Note: the PDK is modified. The flow below ran on IHP SG13G2 with a modified .lib file, in which the cells' delays, pin capacitances and power were randomly rescaled. The results are therefore not those of the original IHP SG13G2. The other PDK files (.lef, .gds, wire RC) are unchanged.

`config.mk`:
```
export PLATFORM = ihp-sg13g2
export DESIGN_NAME = tron_player_motion_flat
export DESIGN_NICKNAME = d
export VERILOG_FILES = /design/src/rtl/tron_pkg.sv /design/src/rtl/tron_player_motion_if.sv /design/src/rtl/tron_dir_latch.sv /design/src/rtl/tron_player_motion.sv /design/src/flat_wrapper.sv
export SDC_FILE = /design/constraint.sdc
export NUM_CORES = 1
export LEC_CHECK = 0
export BUFFER_PORTS_ARGS = -buffer_cell sg13g2_buf_1
export CORE_ASPECT_RATIO = 0.75
export CORE_MARGIN = 20
export CORE_UTILIZATION = 56
export CTS_CLUSTER_SIZE = 6
export DETAILED_ROUTE_END_ITERATION = 8
export GPL_TIMING_DRIVEN = 0
export LIB_FILES = /design/modified/sg13g2_stdcell_typ_1p20V_25C.lib
export PLACE_DENSITY = 0.76
export SETUP_SLACK_MARGIN = 0.02
export SLEW_MARGIN = 20
export SYNTH_ARGS = -nofsm -noshare
export SYNTH_HDL_FRONTEND = slang
export SYNTH_SLANG_ARGS = --single-unit
```
`constraint.sdc`:
```
create_clock -name clock -period 6.35 [get_ports clock]
set_input_delay 1.27 -clock clock [delete_from_list [all_inputs] [get_ports clock]]
set_output_delay 1.27 -clock clock [all_outputs]
set_load 0.01 [all_outputs]
```
`src/rtl/tron_pkg.sv`:
```
`default_nettype none
// ============================================================================
//  Module      : tron_pkg
//  Description : Shared types, grid defaults and helpers for the Tron rider
//                motion engine (headings, FSM states, winner codes, one-cell
//                head advance with wall detection).
//  Revision    : 1.0 - initial release
// ============================================================================
package tron_pkg;

    localparam int COORD_W     = 10;
    localparam int DEF_GRID_X  = 150;
    localparam int DEF_GRID_Y  = 200;

    typedef enum logic [1:0] {
        UP    = 2'd0,
        DOWN  = 2'd1,
        LEFT  = 2'd2,
        RIGHT = 2'd3
    } dir_t;

    typedef enum logic [1:0] {
        WIN_NONE = 2'b00,
        WIN_P1   = 2'b01,
        WIN_P2   = 2'b10,
        WIN_DRAW = 2'b11
    } winner_t;

    typedef enum logic [1:0] {
        IDLE = 2'd0,
        RUN  = 2'd1,
        STEP = 2'd2,
        OVER = 2'd3
    } state_t;

    // Result of trying to move a head one cell.
    typedef struct packed {
        logic               crash;
        logic [COORD_W-1:0] x;
        logic [COORD_W-1:0] y;
    } move_t;

    function automatic dir_t opposite(input dir_t d);
        dir_t o;
        case (d)
            UP:      o = DOWN;
            DOWN:    o = UP;
            LEFT:    o = RIGHT;
            default: o = LEFT;
        endcase
        return o;
    endfunction

    // The wall test is done before the arithmetic, so a crashed head keeps
    // its current coordinates and the subtraction never wraps.
    function automatic move_t advance(input logic [COORD_W-1:0] x,
                                      input logic [COORD_W-1:0] y,
                                      input dir_t               d,
                                      input logic [COORD_W-1:0] xmax,
                                      input logic [COORD_W-1:0] ymax);
        move_t m;
        m.crash = 1'b0;
        m.x     = x;
        m.y     = y;
        case (d)
            UP:      if (x == '0)   m.crash = 1'b1; else m.x = x - COORD_W'(1);
            DOWN:    if (x == xmax) m.crash = 1'b1; else m.x = x + COORD_W'(1);
            LEFT:    if (y == '0)   m.crash = 1'b1; else m.y = y - COORD_W'(1);
            default: if (y == ymax) m.crash = 1'b1; else m.y = y + COORD_W'(1);
        endcase
        return m;
    endfunction

endpackage
`default_nettype wire

```
`src/rtl/tron_player_motion_if.sv`:
```
`default_nettype none
// ============================================================================
//  Module      : tron_player_motion_if
//  Description : Link between the motion engine and the trace-update stage.
//                step   - one-cycle strobe, new_* carry candidate heads
//                new_*  - P1/P2 head coordinates (candidate or committed)
//                valid  - trace stage accepts the candidates (combinational)
//  Revision    : 1.0 - initial release
// ============================================================================
interface tron_player_motion_if;
    import tron_pkg::*;

    logic               step;
    logic [COORD_W-1:0] new_x1;
    logic [COORD_W-1:0] new_y1;
    logic [COORD_W-1:0] new_x2;
    logic [COORD_W-1:0] new_y2;
    logic               valid;

    modport master (
        output step, new_x1, new_y1, new_x2, new_y2,
        input  valid
    );

    modport slave (
        input  step, new_x1, new_y1, new_x2, new_y2,
        output valid
    );

endinterface
`default_nettype wire

```
`src/rtl/tron_dir_latch.sv`:
```
`default_nettype none
// ============================================================================
//  Module      : tron_dir_latch
//  Description : Per-player heading register. Buttons update a pending
//                heading (priority up > down > left > right, reversals
//                rejected); commit copies pending into the committed heading.
//  Ports       : clock, reset_n (sync, active-low), init (reset heading),
//                btn {up,down,left,right}, enable (accept buttons),
//                commit (tick), pending, committed.
//  Revision    : 1.0 - initial release
// ============================================================================
module tron_dir_latch
    import tron_pkg::*;
(
    input  wire logic       clock,
    input  wire logic       reset_n,
    input  wire dir_t       init,
    input  wire logic [3:0] btn,
    input  wire logic       enable,
    input  wire logic       commit,
    output dir_t            pending,
    output dir_t            committed
);

    dir_t r_pending;
    dir_t r_committed;
    dir_t w_req;
    dir_t w_ref;
    logic w_req_vld;
    logic w_accept;

    always_comb begin
        w_req_vld = |btn;
        w_req     = RIGHT;
        if (btn[3])      w_req = UP;
        else if (btn[2]) w_req = DOWN;
        else if (btn[1]) w_req = LEFT;
        else             w_req = RIGHT;

        // On a commit edge the pending heading becomes the committed one, so
        // reversal is judged against it; otherwise a request could slip in
        // that reverses the heading about to take effect.
        w_ref    = commit ? r_pending : r_committed;
        w_accept = enable && w_req_vld && (w_req != opposite(w_ref));
    end

    always_ff @(posedge clock) begin
        if (!reset_n) begin
            r_pending   <= init;
            r_committed <= init;
        end else begin
            if (commit) begin
                r_committed <= r_pending;
            end
            if (w_accept) begin
                r_pending <= w_req;
            end
        end
    end

    assign pending   = r_pending;
    assign committed = r_committed;

endmodule
`default_nettype wire

```
`src/rtl/tron_player_motion.sv`:
```
`default_nettype none
// ============================================================================
//  Module      : tron_player_motion
//  Description : Per-tick motion engine for both Tron riders. Latches button
//                headings, advances each head one cell per tick, offers the
//                candidates to the trace stage and commits them on valid,
//                detecting wall / head-on / trace crashes.
//  Ports       : clock, reset_n (sync, active-low), start (level),
//                p1_btn/p2_btn {up,down,left,right},
//                trace (step/new_x1/new_y1/new_x2/new_y2 out, valid in),
//                game_over, winner (00 none, 01 P1, 10 P2, 11 draw).
//  Revision    : 1.0 - initial release
// ============================================================================
module tron_player_motion
    import tron_pkg::*;
#(
    parameter int GRID_X      = DEF_GRID_X,
    parameter int GRID_Y      = DEF_GRID_Y,
    parameter int TICK_CYCLES = 2_500_000,
    parameter int P1_X0       = 75,
    parameter int P1_Y0       = 20,
    parameter int P2_X0       = 75,
    parameter int P2_Y0       = 179
)
(
    input  wire logic       clock,
    input  wire logic       reset_n,
    input  wire logic       start,
    input  wire logic [3:0] p1_btn,
    input  wire logic [3:0] p2_btn,
    tron_player_motion_if.master trace,
    output logic            game_over,
    output logic [1:0]      winner
);

    localparam int                 CNT_W       = $clog2(TICK_CYCLES);
    localparam logic [CNT_W-1:0]   c_tick_last = CNT_W'(TICK_CYCLES - 1);
    localparam logic [CNT_W-1:0]   c_cnt_one   = CNT_W'(1);
    localparam logic [COORD_W-1:0] c_xmax      = COORD_W'(GRID_X - 1);
    localparam logic [COORD_W-1:0] c_ymax      = COORD_W'(GRID_Y - 1);
    localparam logic [COORD_W-1:0] c_p1_x0     = COORD_W'(P1_X0);
    localparam logic [COORD_W-1:0] c_p1_y0     = COORD_W'(P1_Y0);
    localparam logic [COORD_W-1:0] c_p2_x0     = COORD_W'(P2_X0);
    localparam logic [COORD_W-1:0] c_p2_y0     = COORD_W'(P2_Y0);

    state_t             r_state;
    logic [CNT_W-1:0]   r_cnt;
    logic               r_step;
    logic               r_game_over;
    winner_t            r_winner;
    // Committed heads.
    logic [COORD_W-1:0] r_x1, r_y1, r_x2, r_y2;
    // Output heads: candidates during STEP, committed heads otherwise.
    logic [COORD_W-1:0] r_nx1, r_ny1, r_nx2, r_ny2;
    logic               r_crash1, r_crash2;

    dir_t    w_p1_pend, w_p1_comm, w_p2_pend, w_p2_comm;
    dir_t    w_h1, w_h2;
    move_t   w_mv1, w_mv2;
    logic    w_tick;
    logic    w_run;
    logic    w_lat_rst_n;
    logic    w_fail;
    winner_t w_win;

    assign w_run  = (r_state == RUN);
    assign w_tick = w_run && (r_cnt == c_tick_last);
    // Headings return to their start values whenever the engine sits in IDLE.
    assign w_lat_rst_n = reset_n && (r_state != IDLE);

    tron_dir_latch u_dir_p1 (
        .clock     (clock),
        .reset_n   (w_lat_rst_n),
        .init      (RIGHT),
        .btn       (p1_btn),
        .enable    (w_run),
        .commit    (w_tick),
        .pending   (w_p1_pend),
        .committed (w_p1_comm)
    );

    tron_dir_latch u_dir_p2 (
        .clock     (clock),
        .reset_n   (w_lat_rst_n),
        .init      (LEFT),
        .btn       (p2_btn),
        .enable    (w_run),
        .commit    (w_tick),
        .pending   (w_p2_pend),
        .committed (w_p2_comm)
    );

    // Heading in force after this edge: the pending one on a tick.
    assign w_h1  = w_tick ? w_p1_pend : w_p1_comm;
    assign w_h2  = w_tick ? w_p2_pend : w_p2_comm;
    assign w_mv1 = advance(r_x1, r_y1, w_h1, c_xmax, c_ymax);
    assign w_mv2 = advance(r_x2, r_y2, w_h2, c_xmax, c_ymax);

    // Outcome of the STEP cycle; first matching rule wins.
    always_comb begin
        w_fail = 1'b1;
        w_win  = WIN_DRAW;
        if (r_crash1 && r_crash2) begin
            w_win = WIN_DRAW;
        end else if (r_crash1) begin
            w_win = WIN_P2;
        end else if (r_crash2) begin
            w_win = WIN_P1;
        end else if ((r_nx1 == r_nx2) && (r_ny1 == r_ny2)) begin
            w_win = WIN_DRAW;
        end else if (!trace.valid) begin
            w_win = WIN_DRAW;
        end else begin
            w_fail = 1'b0;
            w_win  = WIN_NONE;
        end
    end

    always_ff @(posedge clock) begin
        if (!reset_n) begin
            r_state     <= IDLE;
            r_cnt       <= '0;
            r_step      <= 1'b0;
            r_game_over <= 1'b0;
            r_winner    <= WIN_NONE;
            r_x1        <= c_p1_x0;
            r_y1        <= c_p1_y0;
            r_x2        <= c_p2_x0;
            r_y2        <= c_p2_y0;
            r_nx1       <= c_p1_x0;
            r_ny1       <= c_p1_y0;
            r_nx2       <= c_p2_x0;
            r_ny2       <= c_p2_y0;
            r_crash1    <= 1'b0;
            r_crash2    <= 1'b0;
        end else begin
            r_step <= 1'b0;
            case (r_state)
                IDLE: begin
                    r_cnt       <= '0;
                    r_game_over <= 1'b0;
                    r_winner    <= WIN_NONE;
                    r_x1        <= c_p1_x0;
                    r_y1        <= c_p1_y0;
                    r_x2        <= c_p2_x0;
                    r_y2        <= c_p2_y0;
                    r_nx1       <= c_p1_x0;
                    r_ny1       <= c_p1_y0;
                    r_nx2       <= c_p2_x0;
                    r_ny2       <= c_p2_y0;
                    if (start) begin
                        r_state <= RUN;
                    end
                end

                RUN: begin
                    if (w_tick) begin
                        r_cnt    <= '0;
                        r_state  <= STEP;
                        r_step   <= 1'b1;
                        r_nx1    <= w_mv1.x;
                        r_ny1    <= w_mv1.y;
                        r_nx2    <= w_mv2.x;
                        r_ny2    <= w_mv2.y;
                        r_crash1 <= w_mv1.crash;
                        r_crash2 <= w_mv2.crash;
                    end else begin
                        r_cnt <= r_cnt + c_cnt_one;
                    end
                end

                STEP: begin
                    // The STEP cycle is count 0 of the next tick period, so
                    // steps stay exactly TICK_CYCLES apart.
                    r_cnt <= r_cnt + c_cnt_one;
                    if (w_fail) begin
                        r_state     <= OVER;
                        r_game_over <= 1'b1;
                        r_winner    <= w_win;
                        r_nx1       <= r_x1;
                        r_ny1       <= r_y1;
                        r_nx2       <= r_x2;
                        r_ny2       <= r_y2;
                    end else begin
                        r_state <= RUN;
                        r_x1    <= r_nx1;
                        r_y1    <= r_ny1;
                        r_x2    <= r_nx2;
                        r_y2    <= r_ny2;
                    end
                end

                OVER: begin
                    if (start) begin
                        r_state     <= IDLE;
                        r_game_over <= 1'b0;
                        r_winner    <= WIN_NONE;
                        r_cnt       <= '0;
                        r_x1        <= c_p1_x0;
                        r_y1        <= c_p1_y0;
                        r_x2        <= c_p2_x0;
                        r_y2        <= c_p2_y0;
                        r_nx1       <= c_p1_x0;
                        r_ny1       <= c_p1_y0;
                        r_nx2       <= c_p2_x0;
                        r_ny2       <= c_p2_y0;
                    end
                end

                default: begin
                    r_state <= IDLE;
                end
            endcase
        end
    end

    assign trace.step   = r_step;
    assign trace.new_x1 = r_nx1;
    assign trace.new_y1 = r_ny1;
    assign trace.new_x2 = r_nx2;
    assign trace.new_y2 = r_ny2;
    assign game_over    = r_game_over;
    assign winner       = r_winner;

endmodule
`default_nettype wire

```
`src/flat_wrapper.sv`:
```
// flat-port wrapper written by rule: the top's interface ports become plain ports
module tron_player_motion_flat import tron_pkg::*;
#(
    parameter int GRID_X      = DEF_GRID_X,
    parameter int GRID_Y      = DEF_GRID_Y,
    parameter int TICK_CYCLES = 2_500_000,
    parameter int P1_X0       = 75,
    parameter int P1_Y0       = 20,
    parameter int P2_X0       = 75,
    parameter int P2_Y0       = 179
)
  (clock, reset_n, start, p1_btn, p2_btn, game_over, winner, trace_step, trace_new_x1, trace_new_y1, trace_new_x2, trace_new_y2, trace_valid);
  tron_player_motion_if trace_i ();
  input  wire logic clock;
  input  wire logic reset_n;
  input  wire logic start;
  input  wire logic [3:0] p1_btn;
  input  wire logic [3:0] p2_btn;
  output logic game_over;
  output logic [1:0] winner;
  output wire logic [$bits(trace_i.step)-1:0] trace_step;
  output wire logic [$bits(trace_i.new_x1)-1:0] trace_new_x1;
  output wire logic [$bits(trace_i.new_y1)-1:0] trace_new_y1;
  output wire logic [$bits(trace_i.new_x2)-1:0] trace_new_x2;
  output wire logic [$bits(trace_i.new_y2)-1:0] trace_new_y2;
  input wire logic [$bits(trace_i.valid)-1:0] trace_valid;
  assign trace_step = trace_i.step;
  assign trace_new_x1 = trace_i.new_x1;
  assign trace_new_y1 = trace_i.new_y1;
  assign trace_new_x2 = trace_i.new_x2;
  assign trace_new_y2 = trace_i.new_y2;
  assign trace_i.valid = trace_valid;
  tron_player_motion #(.GRID_X(GRID_X), .GRID_Y(GRID_Y), .TICK_CYCLES(TICK_CYCLES), .P1_X0(P1_X0), .P1_Y0(P1_Y0), .P2_X0(P2_X0), .P2_Y0(P2_Y0)) u_core (.clock(clock), .reset_n(reset_n), .start(start), .p1_btn(p1_btn), .p2_btn(p2_btn), .trace(trace_i), .game_over(game_over), .winner(winner));
endmodule
```
`ihp-sg13g2_excerpts/config.mk`:
```
# Excerpt of ihp-sg13g2/config.mk
# A value set with ?= is a default, which the design's own settings replace.
export DONT_USE_CELLS += \
sg13g2_lgcp_1 \
sg13g2_sighold \
sg13g2_slgcp_1 \
sg13g2_dfrbp_2
export CORE_MARGIN ?= 17.5
export PLACE_DENSITY ?= 0.65
export MIN_ROUTING_LAYER    ?= Metal2
export MAX_ROUTING_LAYER    ?= Metal5
```
`ihp-sg13g2_excerpts/tech.lef`:
```
# Excerpt of ihp-sg13g2/lef/sg13g2_tech.lef
LAYER Metal1
  TYPE ROUTING ;
  DIRECTION HORIZONTAL ;
  PITCH 0.42 ;
  WIDTH 0.16 ;
END Metal1
LAYER Metal2
  TYPE ROUTING ;
  DIRECTION VERTICAL ;
  PITCH 0.48 ;
  WIDTH 0.20 ;
END Metal2
LAYER Metal3
  TYPE ROUTING ;
  DIRECTION HORIZONTAL ;
  PITCH 0.42 ;
  WIDTH 0.20 ;
END Metal3
LAYER Metal4
  TYPE ROUTING ;
  DIRECTION VERTICAL ;
  PITCH 0.48 ;
  WIDTH 0.20 ;
END Metal4
LAYER Metal5
  TYPE ROUTING ;
  DIRECTION HORIZONTAL ;
  PITCH 0.42 ;
  WIDTH 0.20 ;
END Metal5
# Excerpt of ihp-sg13g2/lef/sg13g2_stdcell.lef
SITE CoreSite
  CLASS CORE ;
  SIZE 0.48 BY 3.78 ;
END CoreSite
```
`ihp-sg13g2_excerpts/setRC.tcl`:
```
# Excerpt of ihp-sg13g2/setRC.tcl
# kohm/um and pF/um, for estimates until the routed wires are extracted.
set_layer_rc -layer Metal2 -resistance 2.53519E-03 -capacitance 1.69121E-04
set_layer_rc -layer Metal3 -resistance 1.54329E-03 -capacitance 1.82832E-04
set_layer_rc -layer Metal4 -resistance 6.31424E-04 -capacitance 1.66454E-04
set_layer_rc -layer Metal5 -resistance 6.84051E-04 -capacitance 8.57431E-05
set_wire_rc -signal -resistance 2.07259E-03 -capacitance 1.73072E-04
set_wire_rc -clock -resistance 2.48603E-03 -capacitance 1.44812E-04
```
`ihp-sg13g2_excerpts/modified/cells.lib`:
```
/* modified .lib (not the original values) */
/* Excerpt of the modified library that the flow read. Cells: for some kinds of gate, the type with
   the most total area after synthesis of run 1. It also covers part of the worst setup path after
   layout of run 1. Delay tables are given for some arcs of that path, cut to the rows and columns
   near its slews and loads. Of an arc's conditions, only those that set its delay on the path are
   kept. Further tables are examples, with their first few index points only. Everything else is
   left out. */
/* /design/modified/sg13g2_stdcell_typ_1p20V_25C.lib (modified) */
library (sg13g2_stdcell_typ_1p20V_25C) {
  delay_model : table_lookup;
  capacitive_load_unit (1,pf);
  leakage_power_unit : "1pW";
  time_unit : "1ns";
  voltage_unit : "1V";
  nom_voltage : 1.2;
  power_lut_template (POWER_7x7ds1) {
    variable_1 : input_transition_time;
    variable_2 : total_output_net_capacitance;
  }
  lu_table_template (TIMING_DELAY_7x7ds1) {
    variable_1 : input_net_transition;
    variable_2 : total_output_net_capacitance;
  }
  power_lut_template (passive_POWER_7x1ds1) {
    variable_1 : input_transition_time;
  }
  cell (sg13g2_a21oi_1) {
    area : 9.072;
    cell_leakage_power : 62.9624;
    pin (Y) {
      direction : "output";
      function : "!((A1*A2)+B1)";
    }
    pin (A1) {
      direction : "input";
      capacitance : 0.00364684;
      rise_capacitance : 0.00361296;
      fall_capacitance : 0.00368072;
    }
    pin (A2) {
      direction : "input";
      capacitance : 0.00368988;
      rise_capacitance : 0.00374594;
      fall_capacitance : 0.00363382;
    }
    pin (B1) {
      direction : "input";
      capacitance : 0.00348273;
      rise_capacitance : 0.00356805;
      fall_capacitance : 0.00339743;
    }
  }
  cell (sg13g2_a22oi_1) {
    area : 10.8486;
    pin (Y) {
      direction : "output";
      function : "!((A1*A2)+(B1*B2))";
      timing () {
        related_pin : "B1";
        timing_sense : negative_unate;
        timing_type : combinational;
        when : "(A1 * !A2)";
        cell_rise (TIMING_DELAY_7x7ds1) {
          index_1 ("0.0186, 0.0966, 0.174, 0.3294");
          index_2 ("0.001, 0.0234");
          values ( \
            "0.0507409, 0.168464", \
            "0.0779583, 0.200452", \
            "0.0965232, 0.231074", \
            "0.122286, 0.285791" \
          );
        }
      }
    }
    pin (A1) {
      direction : "input";
      capacitance : 0.00375537;
      rise_capacitance : 0.00372749;
      fall_capacitance : 0.00378325;
    }
    pin (A2) {
      direction : "input";
      capacitance : 0.00374578;
      rise_capacitance : 0.00380794;
      fall_capacitance : 0.00368364;
    }
    pin (B1) {
      direction : "input";
      capacitance : 0.00367582;
      rise_capacitance : 0.00384181;
      fall_capacitance : 0.00350985;
    }
    pin (B2) {
      direction : "input";
      capacitance : 0.00364862;
      rise_capacitance : 0.00372534;
      fall_capacitance : 0.00357192;
    }
  }
  cell (sg13g2_and2_1) {
    area : 9.072;
    cell_leakage_power : 57.7962;
    pin (X) {
      direction : "output";
      function : "(A*B)";
      timing () {
        related_pin : "A";
        timing_sense : positive_unate;
        timing_type : combinational;
        cell_rise (TIMING_DELAY_7x7ds1) {
          index_1 ("0.0186, 0.0966, 0.174");
          index_2 ("0.001, 0.0234, 0.039");
          values ( \
            "0.078894, 0.160748, 0.212754", \
            "0.1172, 0.200212, 0.252128", \
            "0.142337, 0.226332, 0.278517" \
          );
        }
      }
    }
    pin (A) {
      direction : "input";
      capacitance : 0.00333075;
      rise_capacitance : 0.00333312;
      fall_capacitance : 0.00332837;
    }
    pin (B) {
      direction : "input";
      capacitance : 0.00332232;
      rise_capacitance : 0.00339224;
      fall_capacitance : 0.00325239;
    }
  }
  cell (sg13g2_buf_1) {
    area : 7.2576;
    cell_leakage_power : 59.5712;
    pin (X) {
      direction : "output";
      function : "A";
    }
    pin (A) {
      direction : "input";
      capacitance : 0.00221812;
      rise_capacitance : 0.00224688;
      fall_capacitance : 0.00218937;
    }
  }
  cell (sg13g2_buf_8) {
    area : 23.5872;
    pin (X) {
      direction : "output";
      function : "A";
      timing () {
        related_pin : "A";
        timing_sense : positive_unate;
        timing_type : combinational;
        cell_rise (TIMING_DELAY_7x7ds1) {
          index_1 ("0.0186, 0.0966, 0.174, 0.3294, 0.6408");
          index_2 ("0.001, 0.1872");
          values ( \
            "0.0681619, 0.157027", \
            "0.114288, 0.204588", \
            "0.144297, 0.236992", \
            "0.18769, 0.28583", \
            "0.247518, 0.357317" \
          );
        }
      }
    }
    pin (A) {
      direction : "input";
      capacitance : 0.00839446;
      rise_capacitance : 0.00853467;
      fall_capacitance : 0.00825427;
    }
  }
  cell (sg13g2_dfrbpq_1) {
    area : 48.9888;
    cell_leakage_power : 250.153;
    pin (Q) {
      direction : "output";
      function : "IQ";
      timing () {
        related_pin : "CLK";
        timing_sense : non_unate;
        timing_type : rising_edge;
        cell_rise (TIMING_DELAY_7x7ds1) {
          index_1 ("0.0186, 0.0966");
          index_2 ("0.001, 0.0234");
          values ( \
            "0.189138, 0.268083", \
            "0.234598, 0.314239" \
          );
        }
      }
    }
    pin (CLK) {
      direction : "input";
      capacitance : 0.00265889;
      rise_capacitance : 0.00285058;
      fall_capacitance : 0.00243526;
      internal_power () {
        rise_power (passive_POWER_7x1ds1) {
          index_1 ("0.0186, 0.0966");
          values ( \
            "0.0118201, 0.0114067" \
          );
        }
      }
    }
    pin (D) {
      direction : "input";
      capacitance : 0.00136284;
      rise_capacitance : 0.00135315;
      fall_capacitance : 0.00137253;
    }
    pin (RESET_B) {
      direction : "input";
      capacitance : 0.00488319;
      rise_capacitance : 0.00489273;
      fall_capacitance : 0.00487524;
    }
    ff (IQ,IQN) {
      clear : "RESET_B'";
      clocked_on : "CLK";
      next_state : "D";
    }
  }
  cell (sg13g2_inv_1) {
    area : 5.4432;
    cell_leakage_power : 27.0914;
    pin (Y) {
      direction : "output";
      function : "!(A)";
      timing () {
        related_pin : "A";
        timing_sense : negative_unate;
        timing_type : combinational;
        cell_rise (TIMING_DELAY_7x7ds1) {
          index_1 ("0.0186, 0.0966");
          index_2 ("0.001, 0.0234");
          values ( \
            "0.0248833, 0.102725", \
            "0.0481984, 0.154129" \
          );
        }
      }
    }
    pin (A) {
      direction : "input";
      capacitance : 0.0029248;
      rise_capacitance : 0.00297758;
      fall_capacitance : 0.00287202;
    }
  }
  cell (sg13g2_mux2_1) {
    area : 18.144;
    cell_leakage_power : 157.657;
    pin (X) {
      direction : "output";
      function : "(!S*A0)+(S*A1)";
      timing () {
        related_pin : "S";
        timing_sense : negative_unate;
        timing_type : combinational;
        when : "(A0 * !A1)";
        cell_fall (TIMING_DELAY_7x7ds1) {
          index_1 ("0.174, 0.3294, 0.6408");
          index_2 ("0.001, 0.0234, 0.039");
          values ( \
            "0.258976, 0.347265, 0.396038", \
            "0.299868, 0.388282, 0.436922", \
            "0.359679, 0.448125, 0.496892" \
          );
        }
      }
    }
    pin (A0) {
      direction : "input";
      capacitance : 0.00291958;
      rise_capacitance : 0.00296416;
      fall_capacitance : 0.00287498;
    }
    pin (A1) {
      direction : "input";
      capacitance : 0.00302884;
      rise_capacitance : 0.00307325;
      fall_capacitance : 0.00298444;
    }
    pin (S) {
      direction : "input";
      capacitance : 0.00530283;
      rise_capacitance : 0.00535142;
      fall_capacitance : 0.00525423;
    }
  }
  cell (sg13g2_nand2_1) {
    area : 7.2576;
    cell_leakage_power : 60.1217;
    pin (Y) {
      direction : "output";
      function : "!(A*B)";
      timing () {
        related_pin : "A";
        timing_sense : negative_unate;
        timing_type : combinational;
        cell_rise (TIMING_DELAY_7x7ds1) {
          index_1 ("0.0966, 0.174, 0.3294");
          index_2 ("0.001, 0.0234, 0.039");
          values ( \
            "0.0371498, 0.110086, 0.148147", \
            "0.0460524, 0.138812, 0.181419", \
            "0.0572347, 0.183332, 0.236824" \
          );
        }
      }
    }
    pin (A) {
      direction : "input";
      capacitance : 0.00317452;
      rise_capacitance : 0.0032204;
      fall_capacitance : 0.00312864;
    }
    pin (B) {
      direction : "input";
      capacitance : 0.00327593;
      rise_capacitance : 0.00340563;
      fall_capacitance : 0.00314622;
    }
  }
  cell (sg13g2_nor2_1) {
    area : 7.2576;
    cell_leakage_power : 43.9495;
    pin (Y) {
      direction : "output";
      function : "!(A+B)";
      internal_power () {
        related_pin : "B";
        rise_power (POWER_7x7ds1) {
          index_1 ("0.0186, 0.0966, 0.174");
          index_2 ("0.001, 0.0234");
          values ( \
            "0.00227585, 0.00270153", \
            "0.00219086, 0.00244346", \
            "0.00234786, 0.00242092" \
          );
        }
      }
    }
    pin (A) {
      direction : "input";
      capacitance : 0.00340556;
      rise_capacitance : 0.00337364;
      fall_capacitance : 0.00343748;
    }
    pin (B) {
      direction : "input";
      capacitance : 0.00326935;
      rise_capacitance : 0.0033519;
      fall_capacitance : 0.00318678;
    }
  }
  cell (sg13g2_nor2b_1) {
    area : 9.072;
    pin (Y) {
      direction : "output";
      function : "!(A+!B_N)";
      timing () {
        related_pin : "B_N";
        timing_sense : positive_unate;
        timing_type : combinational;
        cell_rise (TIMING_DELAY_7x7ds1) {
          index_1 ("0.0966, 0.174, 0.3294");
          index_2 ("0.001, 0.0234");
          values ( \
            "0.0853975, 0.191958", \
            "0.102861, 0.209568", \
            "0.127705, 0.235056" \
          );
        }
      }
    }
    pin (A) {
      direction : "input";
      capacitance : 0.0032743;
      rise_capacitance : 0.00335707;
      fall_capacitance : 0.00319153;
    }
    pin (B_N) {
      direction : "input";
      capacitance : 0.00253784;
      rise_capacitance : 0.00257167;
      fall_capacitance : 0.00250403;
    }
  }
  cell (sg13g2_o21ai_1) {
    area : 9.072;
    cell_leakage_power : 45.5904;
    pin (Y) {
      direction : "output";
      function : "!((A1+A2)*B1)";
      timing () {
        related_pin : "A1";
        timing_sense : negative_unate;
        timing_type : combinational;
        cell_fall (TIMING_DELAY_7x7ds1) {
          index_1 ("0.0186, 0.0966, 0.174");
          index_2 ("0.001, 0.0234, 0.039");
          values ( \
            "0.0620992, 0.189455, 0.276169", \
            "0.0981043, 0.236584, 0.323925", \
            "0.120447, 0.276439, 0.367231" \
          );
        }
      }
      internal_power () {
        related_pin : "B1";
        rise_power (POWER_7x7ds1) {
          index_1 ("0.0186, 0.0966, 0.174");
          index_2 ("0.001, 0.0234, 0.039");
          values ( \
            "0.00222672, 0.00290197, 0.00289195", \
            "0.00202507, 0.00259164, 0.00264287", \
            "0.00222003, 0.00240144, 0.00258072" \
          );
        }
      }
    }
    pin (A1) {
      direction : "input";
      capacitance : 0.00360756;
      rise_capacitance : 0.00370667;
      fall_capacitance : 0.00350844;
    }
    pin (A2) {
      direction : "input";
      capacitance : 0.00357444;
      rise_capacitance : 0.00377447;
      fall_capacitance : 0.00337442;
    }
    pin (B1) {
      direction : "input";
      capacitance : 0.0034343;
      rise_capacitance : 0.00353059;
      fall_capacitance : 0.00333801;
    }
  }
  cell (sg13g2_or3_1) {
    area : 12.7008;
    cell_leakage_power : 49.9884;
    pin (X) {
      direction : "output";
      function : "(A+B+C)";
      timing () {
        related_pin : "A";
        timing_sense : positive_unate;
        timing_type : combinational;
        cell_rise (TIMING_DELAY_7x7ds1) {
          index_1 ("0.0186, 0.0966, 0.174");
          index_2 ("0.001, 0.0234, 0.039");
          values ( \
            "0.0581008, 0.118977, 0.158316", \
            "0.0948978, 0.156129, 0.195432", \
            "0.119915, 0.182129, 0.221398" \
          );
        }
      }
    }
    pin (A) {
      direction : "input";
      capacitance : 0.00342438;
      rise_capacitance : 0.00343835;
      fall_capacitance : 0.00341043;
    }
    pin (B) {
      direction : "input";
      capacitance : 0.00333647;
      rise_capacitance : 0.00338498;
      fall_capacitance : 0.00328796;
    }
    pin (C) {
      direction : "input";
      capacitance : 0.00317207;
      rise_capacitance : 0.00329919;
      fall_capacitance : 0.00304495;
    }
  }
  cell (sg13g2_tiehi) {
    area : 7.2576;
    cell_leakage_power : 23.8071;
    pin (L_HI) {
      direction : "output";
      function : "1";
    }
  }
  cell (sg13g2_xnor2_1) {
    area : 14.5152;
    cell_leakage_power : 74.0115;
    pin (Y) {
      direction : "output";
      function : "!(A^B)";
      timing () {
        related_pin : "A";
        timing_sense : non_unate;
        timing_type : combinational;
        cell_rise (TIMING_DELAY_7x7ds1) {
          index_1 ("0.0186, 0.0966");
          index_2 ("0.001, 0.0234, 0.039");
          values ( \
            "0.0641874, 0.21997, 0.326089", \
            "0.0966866, 0.257928, 0.364477" \
          );
        }
      }
    }
    pin (A) {
      direction : "input";
      capacitance : 0.00607153;
      rise_capacitance : 0.00610738;
      fall_capacitance : 0.00603569;
    }
    pin (B) {
      direction : "input";
      capacitance : 0.00549537;
      rise_capacitance : 0.00551838;
      fall_capacitance : 0.00547237;
    }
  }
}
```
The following results are with the modified .lib, not the original.
# Cells and area after synthesis of run 1, for the excerpt's cell types
[synth_cell_usage] lib_cell="dfrbpq_1" count=118 area_um2=5780.7
[synth_cell_usage] lib_cell="nor2_1" count=146 area_um2=1059.6
[synth_cell_usage] lib_cell="o21ai_1" count=108 area_um2=979.8
[synth_cell_usage] lib_cell="a21oi_1" count=80 area_um2=725.8
[synth_cell_usage] lib_cell="a22oi_1" count=63 area_um2=683.5
[synth_cell_usage] lib_cell="buf_1" count=87 area_um2=631.4
[synth_cell_usage] lib_cell="nand2_1" count=84 area_um2=609.6
[synth_cell_usage] lib_cell="mux2_1" count=30 area_um2=544.3
[synth_cell_usage] lib_cell="xnor2_1" count=19 area_um2=275.8
[synth_cell_usage] lib_cell="inv_1" count=46 area_um2=250.4
[synth_cell_usage] lib_cell="and2_1" count=17 area_um2=154.2
[synth_cell_usage] lib_cell="nor2b_1" count=14 area_um2=127.0
[synth_cell_usage] lib_cell="buf_8" count=5 area_um2=117.9
[synth_cell_usage] lib_cell="or3_1" count=8 area_um2=101.6
[synth_cell_usage] lib_cell="tiehi" count=1 area_um2=7.3
[synth_cell_usage] lib_cell="types not in the excerpt (24)" count=280 area_um2=3191.5
[synth_cell_usage] lib_cell="total" count=1106 area_um2=15240.4

# Worst setup path after layout of run 1, arc by arc
# With extracted wires. A load is pins plus wire; the timer also models wire resistance, so a delay can differ from the table's value at that load.
[layout_path_start] path_type="flip-flop to flip-flop" launch_clock_arrival_ns=0.4615
[layout_arcs] lib_cell="dfrbpq_1" pins="CLK -> Q" edge_in_out="rise -> rise" input_wire_delay_ns=0.0000 in_slew_ns=0.0290 load_cap_pF=0.0105 arc_delay_ns=0.2285
[layout_arcs] lib_cell="buf_8" pins="A -> X" edge_in_out="rise -> rise" input_wire_delay_ns=0.0002 in_slew_ns=0.0627 load_cap_pF=0.0081 arc_delay_ns=0.0977
[layout_arcs] lib_cell="buf_1" pins="A -> X" edge_in_out="rise -> rise" input_wire_delay_ns=0.0001 in_slew_ns=0.0243 load_cap_pF=0.0400 arc_delay_ns=0.2000
[layout_arcs] lib_cell="nor2b_1" pins="B_N -> Y" edge_in_out="rise -> rise" input_wire_delay_ns=0.0003 in_slew_ns=0.2049 load_cap_pF=0.0104 arc_delay_ns=0.1524
[layout_arcs] lib_cell="nand4_1" pins="C -> Y" edge_in_out="rise -> fall" input_wire_delay_ns=0.0001 in_slew_ns=0.0955 load_cap_pF=0.0119 arc_delay_ns=0.1642
[layout_arcs] lib_cell="nor4_2" pins="B -> Y" edge_in_out="fall -> rise" input_wire_delay_ns=0.0001 in_slew_ns=0.1498 load_cap_pF=0.0557 arc_delay_ns=0.3842
[layout_arcs] lib_cell="buf_8" pins="A -> X" edge_in_out="rise -> rise" input_wire_delay_ns=0.0010 in_slew_ns=0.4105 load_cap_pF=0.0303 arc_delay_ns=0.2190
[layout_arcs] lib_cell="buf_1" pins="A -> X" edge_in_out="rise -> rise" input_wire_delay_ns=0.0004 in_slew_ns=0.0547 load_cap_pF=0.0909 arc_delay_ns=0.3878
[layout_arcs] lib_cell="buf_4" pins="A -> X" edge_in_out="rise -> rise" input_wire_delay_ns=0.0006 in_slew_ns=0.4544 load_cap_pF=0.0246 arc_delay_ns=0.2858
[layout_arcs] lib_cell="buf_1" pins="A -> X" edge_in_out="rise -> rise" input_wire_delay_ns=0.0001 in_slew_ns=0.0710 load_cap_pF=0.0785 arc_delay_ns=0.3546
[layout_arcs] lib_cell="mux2_1" pins="S -> X" edge_in_out="rise -> fall" input_wire_delay_ns=0.0027 in_slew_ns=0.3936 load_cap_pF=0.0308 arc_delay_ns=0.4233
[layout_arcs] lib_cell="nand2_1" pins="A -> Y" edge_in_out="fall -> rise" input_wire_delay_ns=0.0004 in_slew_ns=0.1500 load_cap_pF=0.0041 arc_delay_ns=0.0552
[layout_arcs] lib_cell="nand4_1" pins="D -> Y" edge_in_out="rise -> fall" input_wire_delay_ns=0.0000 in_slew_ns=0.0430 load_cap_pF=0.0042 arc_delay_ns=0.0988
[layout_arcs] lib_cell="a22oi_1" pins="B1 -> Y" edge_in_out="fall -> rise" input_wire_delay_ns=0.0000 in_slew_ns=0.1097 load_cap_pF=0.0105 arc_delay_ns=0.1338
[layout_arcs] lib_cell="o21ai_1" pins="A1 -> Y" edge_in_out="rise -> fall" input_wire_delay_ns=0.0002 in_slew_ns=0.1164 load_cap_pF=0.0047 arc_delay_ns=0.1271
[layout_capture] arrival_time_ns=3.7799 required_ns=6.6394 slack_ns=2.8595

The following results are with the modified .lib, not the original.
==> impl_metrics.json, run 1 <==
{
  "end_kind": "register",
  "power_density_nw_per_um2": 118.7,
  "ant_nets": 0,
  "final_hold_viol_count": 0,
  "holdBufCountCts": 0,
  "start_util": 0.5734,
  "rows": 37,
  "grt_max_degree": 17,
  "final_common_cell": "buf_1",
  "path_common_cell": "buf_1",
  "grt_pass1_wl_um": 63940,
  "final_cells": 1400,
  "cpPeakStageDelay_ns": 0.42,
  "status": "finished, violations left",
  "cts.htree.levels": 5,
  "synth_xor_area_frac": 0.03524,
  "chipWidth_um": 230.5,
  "n_antenna_cell": 0,
  "via_per_inst": 6.622,
  "critPathKind": "reg -> reg",
  "syn_area_um2": 15240,
  "die_h_um": 182.9,
  "synth_seq_cells": 118,
  "n_tap_cell": 0,
  "clockBufferDepth": 3,
  "synth-simple-area-share": 0.2702,
  "wl_per_cell_um": 30.12,
  "clkTransAtPathRegs_ns": 0.03,
  "netlist_instances": 1106,
  "insertion_delay_ns": 0.47,
  "tns_ns": 0,
  "wl_um": 42170,
  "drive_gt1_frac": 0.06571,
  "dieArea_um2": 42150,
  "cts_buffers": 49,
  "postCtsSetupBuffers": 0,
  "postLayoutCoreUtil": 0.6962,
  "slew_violations": 0,
  "core_um2": 26580,
  "cp_cell_sequence": "buf_8 > buf_1 > nor2b_1 > nand4_1 > nor4_2 > buf_8 > buf_1 > buf_4 > buf_1 > mux2_1 > nand2_1 > nand4_1 > a22oi_1 > o21ai_1",
  "finalCritPeriodShare": 0.5497,
  "drt_iter0_markers": 862,
  "crit_arrival_ns": 3.78,
  "total_power_w": 0.002197,
  "clock_sink_count": 118,
  "maxSlewHeadroom": 0.7953,
  "cts_resized": 0,
  "vdd_drop_max_mv": 2.315,
  "max_freq_ghz": 0.2865,
  "violations": "fanout limit",
  "rsz0062_at_grt": "false",
  "global_route.usage.total": 0.1321,
  "dp_hpwl_um": 32910,
  "power.leakage_nw": 273.3,
  "drc": 0,
  "cts_tree": "done",
  "grt_pass1_vias": 8886,
  "synth_comb_area_leader": "simple AND/OR/NAND/NOR gates",
  "synth_cell_types": 39,
  "layout.cells.most_common_list": "buf_1, nor2_1, dfrbpq_1, tiehi, o21ai_1",
  "ys_warn_count": 1,
  "muxShareOfSynthArea": 0.03953,
  "grt_overflow": 0,
  "place_inst": 1341,
  "drv_fanout": 1,
  "cpMaxStageDelayCell": "mux2_1",
  "fin_nets": 1404,
  "timing.hold.ws_ns": 0.3575,
  "port_buffers": 53,
  "setup_violations": 0,
  "fin_worst_skew_ns": 0.009539,
  "cts_root_buffer": "buf_8",
  "yosysSeqAreaShare": 0.3793,
  "synth_area_per_cell_um2": 13.78,
  "drt_pre_antenna_iters": 5,
  "crit_required_ns": 6.64,
  "ios": 56,
  "cap_viol_max_count": 0,
  "critPathLaunchType": "register",
  "worst-slew-pin-transition_ns": 0.5132,
  "synth-compound-area-share": 0.1895,
  "min_period_ns": 3.491,
  "dr_total_vias": 9271,
  "place.gp.congestion": 0.5297,
  "crit_fanout": 8,
  "hp-class": "reg -> reg",
  "antenna_found_initial": 0,
  "areaGrowthSynthToFinish_pct": 21.41
}
[synthesized netlist by cell type]
| cell | n | area, um^2 |
|---|---|---|
| nand4_1 | 34 | 370.1 |
| dfrbpq_1 | 118 | 5781 |
| buf_16 | 1 | 45.36 |
| buf_4 | 6 | 87.09 |
| a21o_1 | 21 | 266.7 |
| nor2_1 | 146 | 1060 |
| nor2b_1 | 14 | 127.0 |
| nor3_1 | 34 | 308.4 |
| nor4_1 | 12 | 130.6 |
| inv_4 | 1 | 10.89 |
| or3_1 | 8 | 101.6 |
| or4_1 | 6 | 87.09 |
| a221oi_1 | 16 | 232.2 |
| nor2_2 | 2 | 21.77 |
| buf_1 | 87 | 631.4 |
| nand2_2 | 1 | 10.89 |
| a21oi_1 | 80 | 725.8 |
| buf_2 | 18 | 163.3 |
| o21ai_1 | 108 | 979.8 |
| nand3b_1 | 9 | 114.3 |
| mux2_2 | 1 | 19.96 |
| or2_1 | 11 | 99.79 |
| a22oi_1 | 63 | 683.5 |
| buf_8 | 5 | 117.9 |
| and2_1 | 17 | 154.2 |
| mux4_1 | 1 | 38.10 |
| xnor2_1 | 19 | 275.8 |
| tiehi | 1 | 7.258 |
| inv_1 | 46 | 250.4 |
| nand2_1 | 84 | 609.6 |
| nand2b_2 | 1 | 14.52 |
| nor4_2 | 6 | 130.6 |
| xor2_1 | 18 | 261.3 |
| mux2_1 | 30 | 544.3 |
| nand2b_1 | 28 | 254.0 |
| nor3_2 | 1 | 16.33 |
| and3_1 | 4 | 50.80 |
| nand3_1 | 44 | 399.2 |
| and4_1 | 4 | 58.06 |
[worst max-delay path: cells and delay by family (launching register included)]
kind / cells / cell delay (ns)
DFF: 1 / 0.23
AOI/OAI and AO/OA: 2 / 0.26
buffers and inverters: 6 / 1.55
muxes: 1 / 0.42
and+or+nand+nor: 5 / 0.85
[logic make-up (layout without fill, tap and decap cells)]
| logic type | count (synthesis) | count (layout) |
|---|---|---|
| buffers and inverters | 164 | 341 |
| xor gates and xnor gates | 37 | 37 |
| muxes | 32 | 32 |
| and+or+nand+nor | 466 | 466 |
| DFF | 118 | 118 |
| other | 1 | 118 |
| AOI/OAI and AO/OA | 288 | 288 |
[registers in the layout, summed over array words and instances (netlist names), 2 cells and up]
| name | flops |
|---|---|
| u_core.r_y1 | 10 |
| u_core.r_y2 | 10 |
| u_core.u_dir_p1.pending | 2 |
| u_core.u_dir_p2.pending | 2 |
| u_core.winner | 2 |
| u_core.u_dir_p1.committed | 2 |
| u_core.r_x2 | 10 |
| u_core.trace.new_x2 | 10 |
| u_core.r_state | 2 |
| u_core.trace.new_y1 | 10 |
| u_core.trace.new_x1 | 10 |
| u_core.u_dir_p2.committed | 2 |
| u_core.r_x1 | 10 |
| u_core.r_cnt | 22 |
| u_core.trace.new_y2 | 10 |
[layout make-up]
type,count,area (um^2)
clock buffers,49,1504
inverters,47,261.3
clock inverters,10,54.43
fillers,1353,8078
tie cells,118,856.4
multi-input cells,823,8148
plain buffers,117,1045
flip-flops and latches,118,5781
repair buffers,118,856.4
[per-layer routing]
layer   GRT usage  vias to the layer above  wire length (um)
Metal3     0.2287                      611             19990
Metal4   0.004824                       41              3470
Metal2     0.3000                     4209             18160
Metal1          -                     4410                 -
Metal5   0.002595                        -               551
[through the flow]
step / instance area [um^2] / worst slack, ns
global route: 18510 / 2.718
CTS: 18510 / 2.944
floorplan: 16090 / 3.876
detailed placement: 16950 / 2.782
finish: 18510 / 2.859
global placement: 16480 / 3.245
[report_power, final]
group,switching [W],total (W),internal [W]
sequential,0.00000244,0.00105,0.00105
combinational,0.0000619,0.0000843,0.0000224
clock,0.000310,0.00107,0.000755
[path summary, 6_finish.rpt]
path                                        start                     end  slack, ns  depth (start not counted)
worst max-delay path            u_core.r_state[0]  u_core.trace.new_y2[5]       2.86                         14
worst min-delay path             u_core.winner[0]        u_core.winner[0]       0.36                          2
worst max register to register  u_core.r_state[0]  u_core.trace.new_y2[5]       2.86                         14
worst min register to register   u_core.winner[0]        u_core.winner[0]       0.36                          2
No activity file was read; power rests on OpenSTA's default activity.
==> run 2: changes to the inputs <==
--- a/config.mk
+++ b/config.mk
@@ -13,7 +13,7 @@
 export DETAILED_ROUTE_END_ITERATION = 8
 export GPL_TIMING_DRIVEN = 0
 export LIB_FILES = /design/modified/sg13g2_stdcell_typ_1p20V_25C.lib
-export PLACE_DENSITY = 0.76
+export PLACE_DENSITY = 0.79
 export SETUP_SLACK_MARGIN = 0.02
 export SLEW_MARGIN = 20
 export SYNTH_ARGS = -nofsm -noshare
==> constraint.sdc (replaced) <==
create_clock -name clock -period 2.85 [get_ports clock]
set_input_delay 0.57 -clock clock [delete_from_list [all_inputs] [get_ports clock]]
set_output_delay 0.57 -clock clock [all_outputs]
set_load 0.01 [all_outputs]
The following results are with the modified .lib, not the original.
==> run 2 against run 1 <==
The run still ends with fanout limit unresolved. Worst setup slack worse by 2.7 ns. Die area unchanged. Non-clock buffer count up 3. Count of clock-buffer cells in the layout unchanged. Final cell count up 0.21%. Routed wire length down 0.34%. Core utilization up 0.38 points. Global-route usage about the same. Sequential cell count unchanged. Total power up 120%. Sequential power up 120%. Critical path depth down 2. Critical path type unchanged.
==> impl_metrics.json, run 2 (same netlist as run 1, synthesis figures left out) <==
{
  "crit_arrival_ns": 3.02,
  "hold-path-cell-count": 2,
  "core_um2": 26580,
  "grt_overflow": 0,
  "rsz0062_at_grt": "false",
  "drv_fanout": 1,
  "maxSlewHeadroom": 0.7531,
  "drive_gt1_frac": 0.07983,
  "fin_nets": 1407,
  "wl_per_cell_um": 29.95,
  "slew_violations": 0,
  "clockBufferDepth": 3,
  "max_freq_ghz": 0.3701,
  "chipWidth_um": 230.5,
  "power_density_nw_per_um2": 262.8,
  "hp-start": "u_core.winner[1]",
  "wl_metal2_um": 18240,
  "status": "finished, violations left",
  "hp-class": "reg -> reg",
  "clock_sink_count": 118,
  "end_kind": "register",
  "worst-slew-pin-transition_ns": 0.6190,
  "grt_pass1_wl_um": 63580,
  "fin_worst_skew_ns": 0.007413,
  "r2r_cells": 12,
  "grt_pass1_vias": 8885,
  "violations": "fanout limit",
  "port_buffers": 53,
  "nFillCells": 1330,
  "total_power_w": 0.004891,
  "n_tap_cell": 0,
  "critPathKind": "reg -> reg",
  "top_register": "u_core.r_cnt",
  "cts_tree": "done",
  "finalCritPeriodShare": 0.9482,
  "clkTransAtPathRegs_ns": 0.03,
  "critPathLaunchType": "register",
  "cts_buffers": 49,
  "drc": 0,
  "routed-wl-metal3_um": 20380,
  "drt_pre_antenna_iters": 5,
  "ant_nets": 0,
  "wl_metal4_um": 3029,
  "rows": 37,
  "holdBufCountCts": 0,
  "cap_viol_max_count": 0,
  "min_period_ns": 2.702,
  "setup_violations": 0,
  "grt_max_degree": 17,
  "hold_end": "u_core.winner[1]",
  "via_per_inst": 6.462,
  "ios": 56,
  "cts_root_buffer": "buf_8",
  "crit_required_ns": 3.17,
  "layout.cells.most_common_list": "buf_1, nor2_1, dfrbpq_1, tiehi, o21ai_1",
  "final_common_cell": "buf_1",
  "dp_hpwl_um": 32700,
  "start_util": 0.5734,
  "reg2reg_to": "u_core.r_x2[7]",
  "antenna_found_initial": 0,
  "crit_fanout": 8,
  "vdd_drop_max_mv": 4.420,
  "n_antenna_cell": 0,
  "reg2reg_from": "u_core.trace.new_x2[1]",
  "wl_um": 42030,
  "power.leakage_nw": 273.4,
  "dieArea_um2": 42150,
  "final_hold_viol_count": 0,
  "areaGrowthSynthToFinish_pct": 22.08,
  "cts.htree.levels": 5,
  "dr_total_vias": 9066,
  "drt_iter0_markers": 796,
  "global_route.usage.total": 0.1317,
  "largest_reg_flops": 22,
  "place.gp.congestion": 0.5165,
  "insertion_delay_ns": 0.46,
  "setup_ws_ns": 0.1477,
  "r2r_slack_ns": 0.15,
  "die_h_um": 182.9,
  "dpl_worst_slack_ns": -0.5586
}
==> run 2: cell types whose count changed in the layout (fill, tap and decap cells not counted), sizes merged <==
cell  before  now
buf      284  287
==> run 2: worst max-delay path, cell delays in order, from the launching register on <==
cell	delay [ns]
dfrbpq_1	0.35
xnor2_1	0.18
nand4_1	0.17
nor3_1	0.31
a21o_1	0.17
buf_2	0.12
buf_2	0.22
or2_1	0.11
buf_1	0.22
buf_2	0.19
buf_1	0.31
a22oi_1	0.14
nor2_1	0.06
==> run 2: cell type report <==
class	instances	area, um^2	area share
Timing Repair Buffer	121	941.7	0.05060
Clock inverter	10	54.43	0.002925
Buffer	117	1045	0.05616
Clock buffer	49	1504	0.08083
Sequential cell	118	5781	0.3106
Multi-Input combinational cell	823	8165	0.4388
Tie cell	118	856.4	0.04602
Inverter	47	261.3	0.01404
==> run 2: through the flow <==
step | instances | area [um^2] | TNS (ns) | hold slack, ns | utilization
after floorplan | 1223 | 16090 | 0 | 0.3221 | -
after global placement | 1276 | 16480 | 0 | 0.3377 | 0.6198
after detailed placement | 1341 | 16950 | -8.210 | 0.3402 | 0.6375
after CTS | 1401 | 18550 | 0 | 0.3491 | 0.6979
after global routing | 1403 | 18610 | 0 | 0.3601 | 0.7000
final | 1403 | 18610 | 0 | 0.3457 | 0.7000
==> run 2: worst max-delay path by stage <==
stage | end | cells after the start | startpoint | slack [ns]
2_1_floorplan | u_core.u_dir_p1.pending[0] | 12 | u_core.r_state[1] | 0.73
3_3_place_gp | u_core.trace.new_x2[2] | 10 | u_core.r_cnt[4] | 0.32
3_5_place_dp | u_core.trace.new_y2[5] | 14 | u_core.r_state[0] | -0.56
4_1_cts | u_core.trace.new_x2[2] | 14 | u_core.r_state[0] | 0.01
5_1_grt | u_core.trace.new_y2[5] | 15 | u_core.r_state[0] | 0.02
6_report | u_core.r_x2[7] | 12 | u_core.trace.new_x2[1] | 0.15
==> run 2: where the power goes <==
part | switching (W) | internal, W | total (W)
clock network | 0.000685 | 0.00168 | 0.00237
logic | 0.000138 | 0.0000510 | 0.000189
registers | 0.00000478 | 0.00233 | 0.00233
total | 0.000828 | 0.00406 | 0.00489
==> run 2: per-layer routing <==
metal | track usage | up-vias | part of all wire
Metal1 | - | 4419 | -
Metal2 | 0.2890 | 4123 | 0.43
Metal3 | 0.2336 | 494 | 0.48
Metal4 | 0.008599 | 30 | 0.072
Metal5 | 0.001784 | - | 0.0090
==> run 2: what timing repair did <==
action / 4_1_cts / 5_1_grt
endpoints found under the hold margin: 0 / 0
endpoints found under the setup margin: 56 / 51
gates resized for setup: 12 / 11
pin swaps: 1 / 5
gates cloned: 0 / 0
setup buffers: 1 / 2
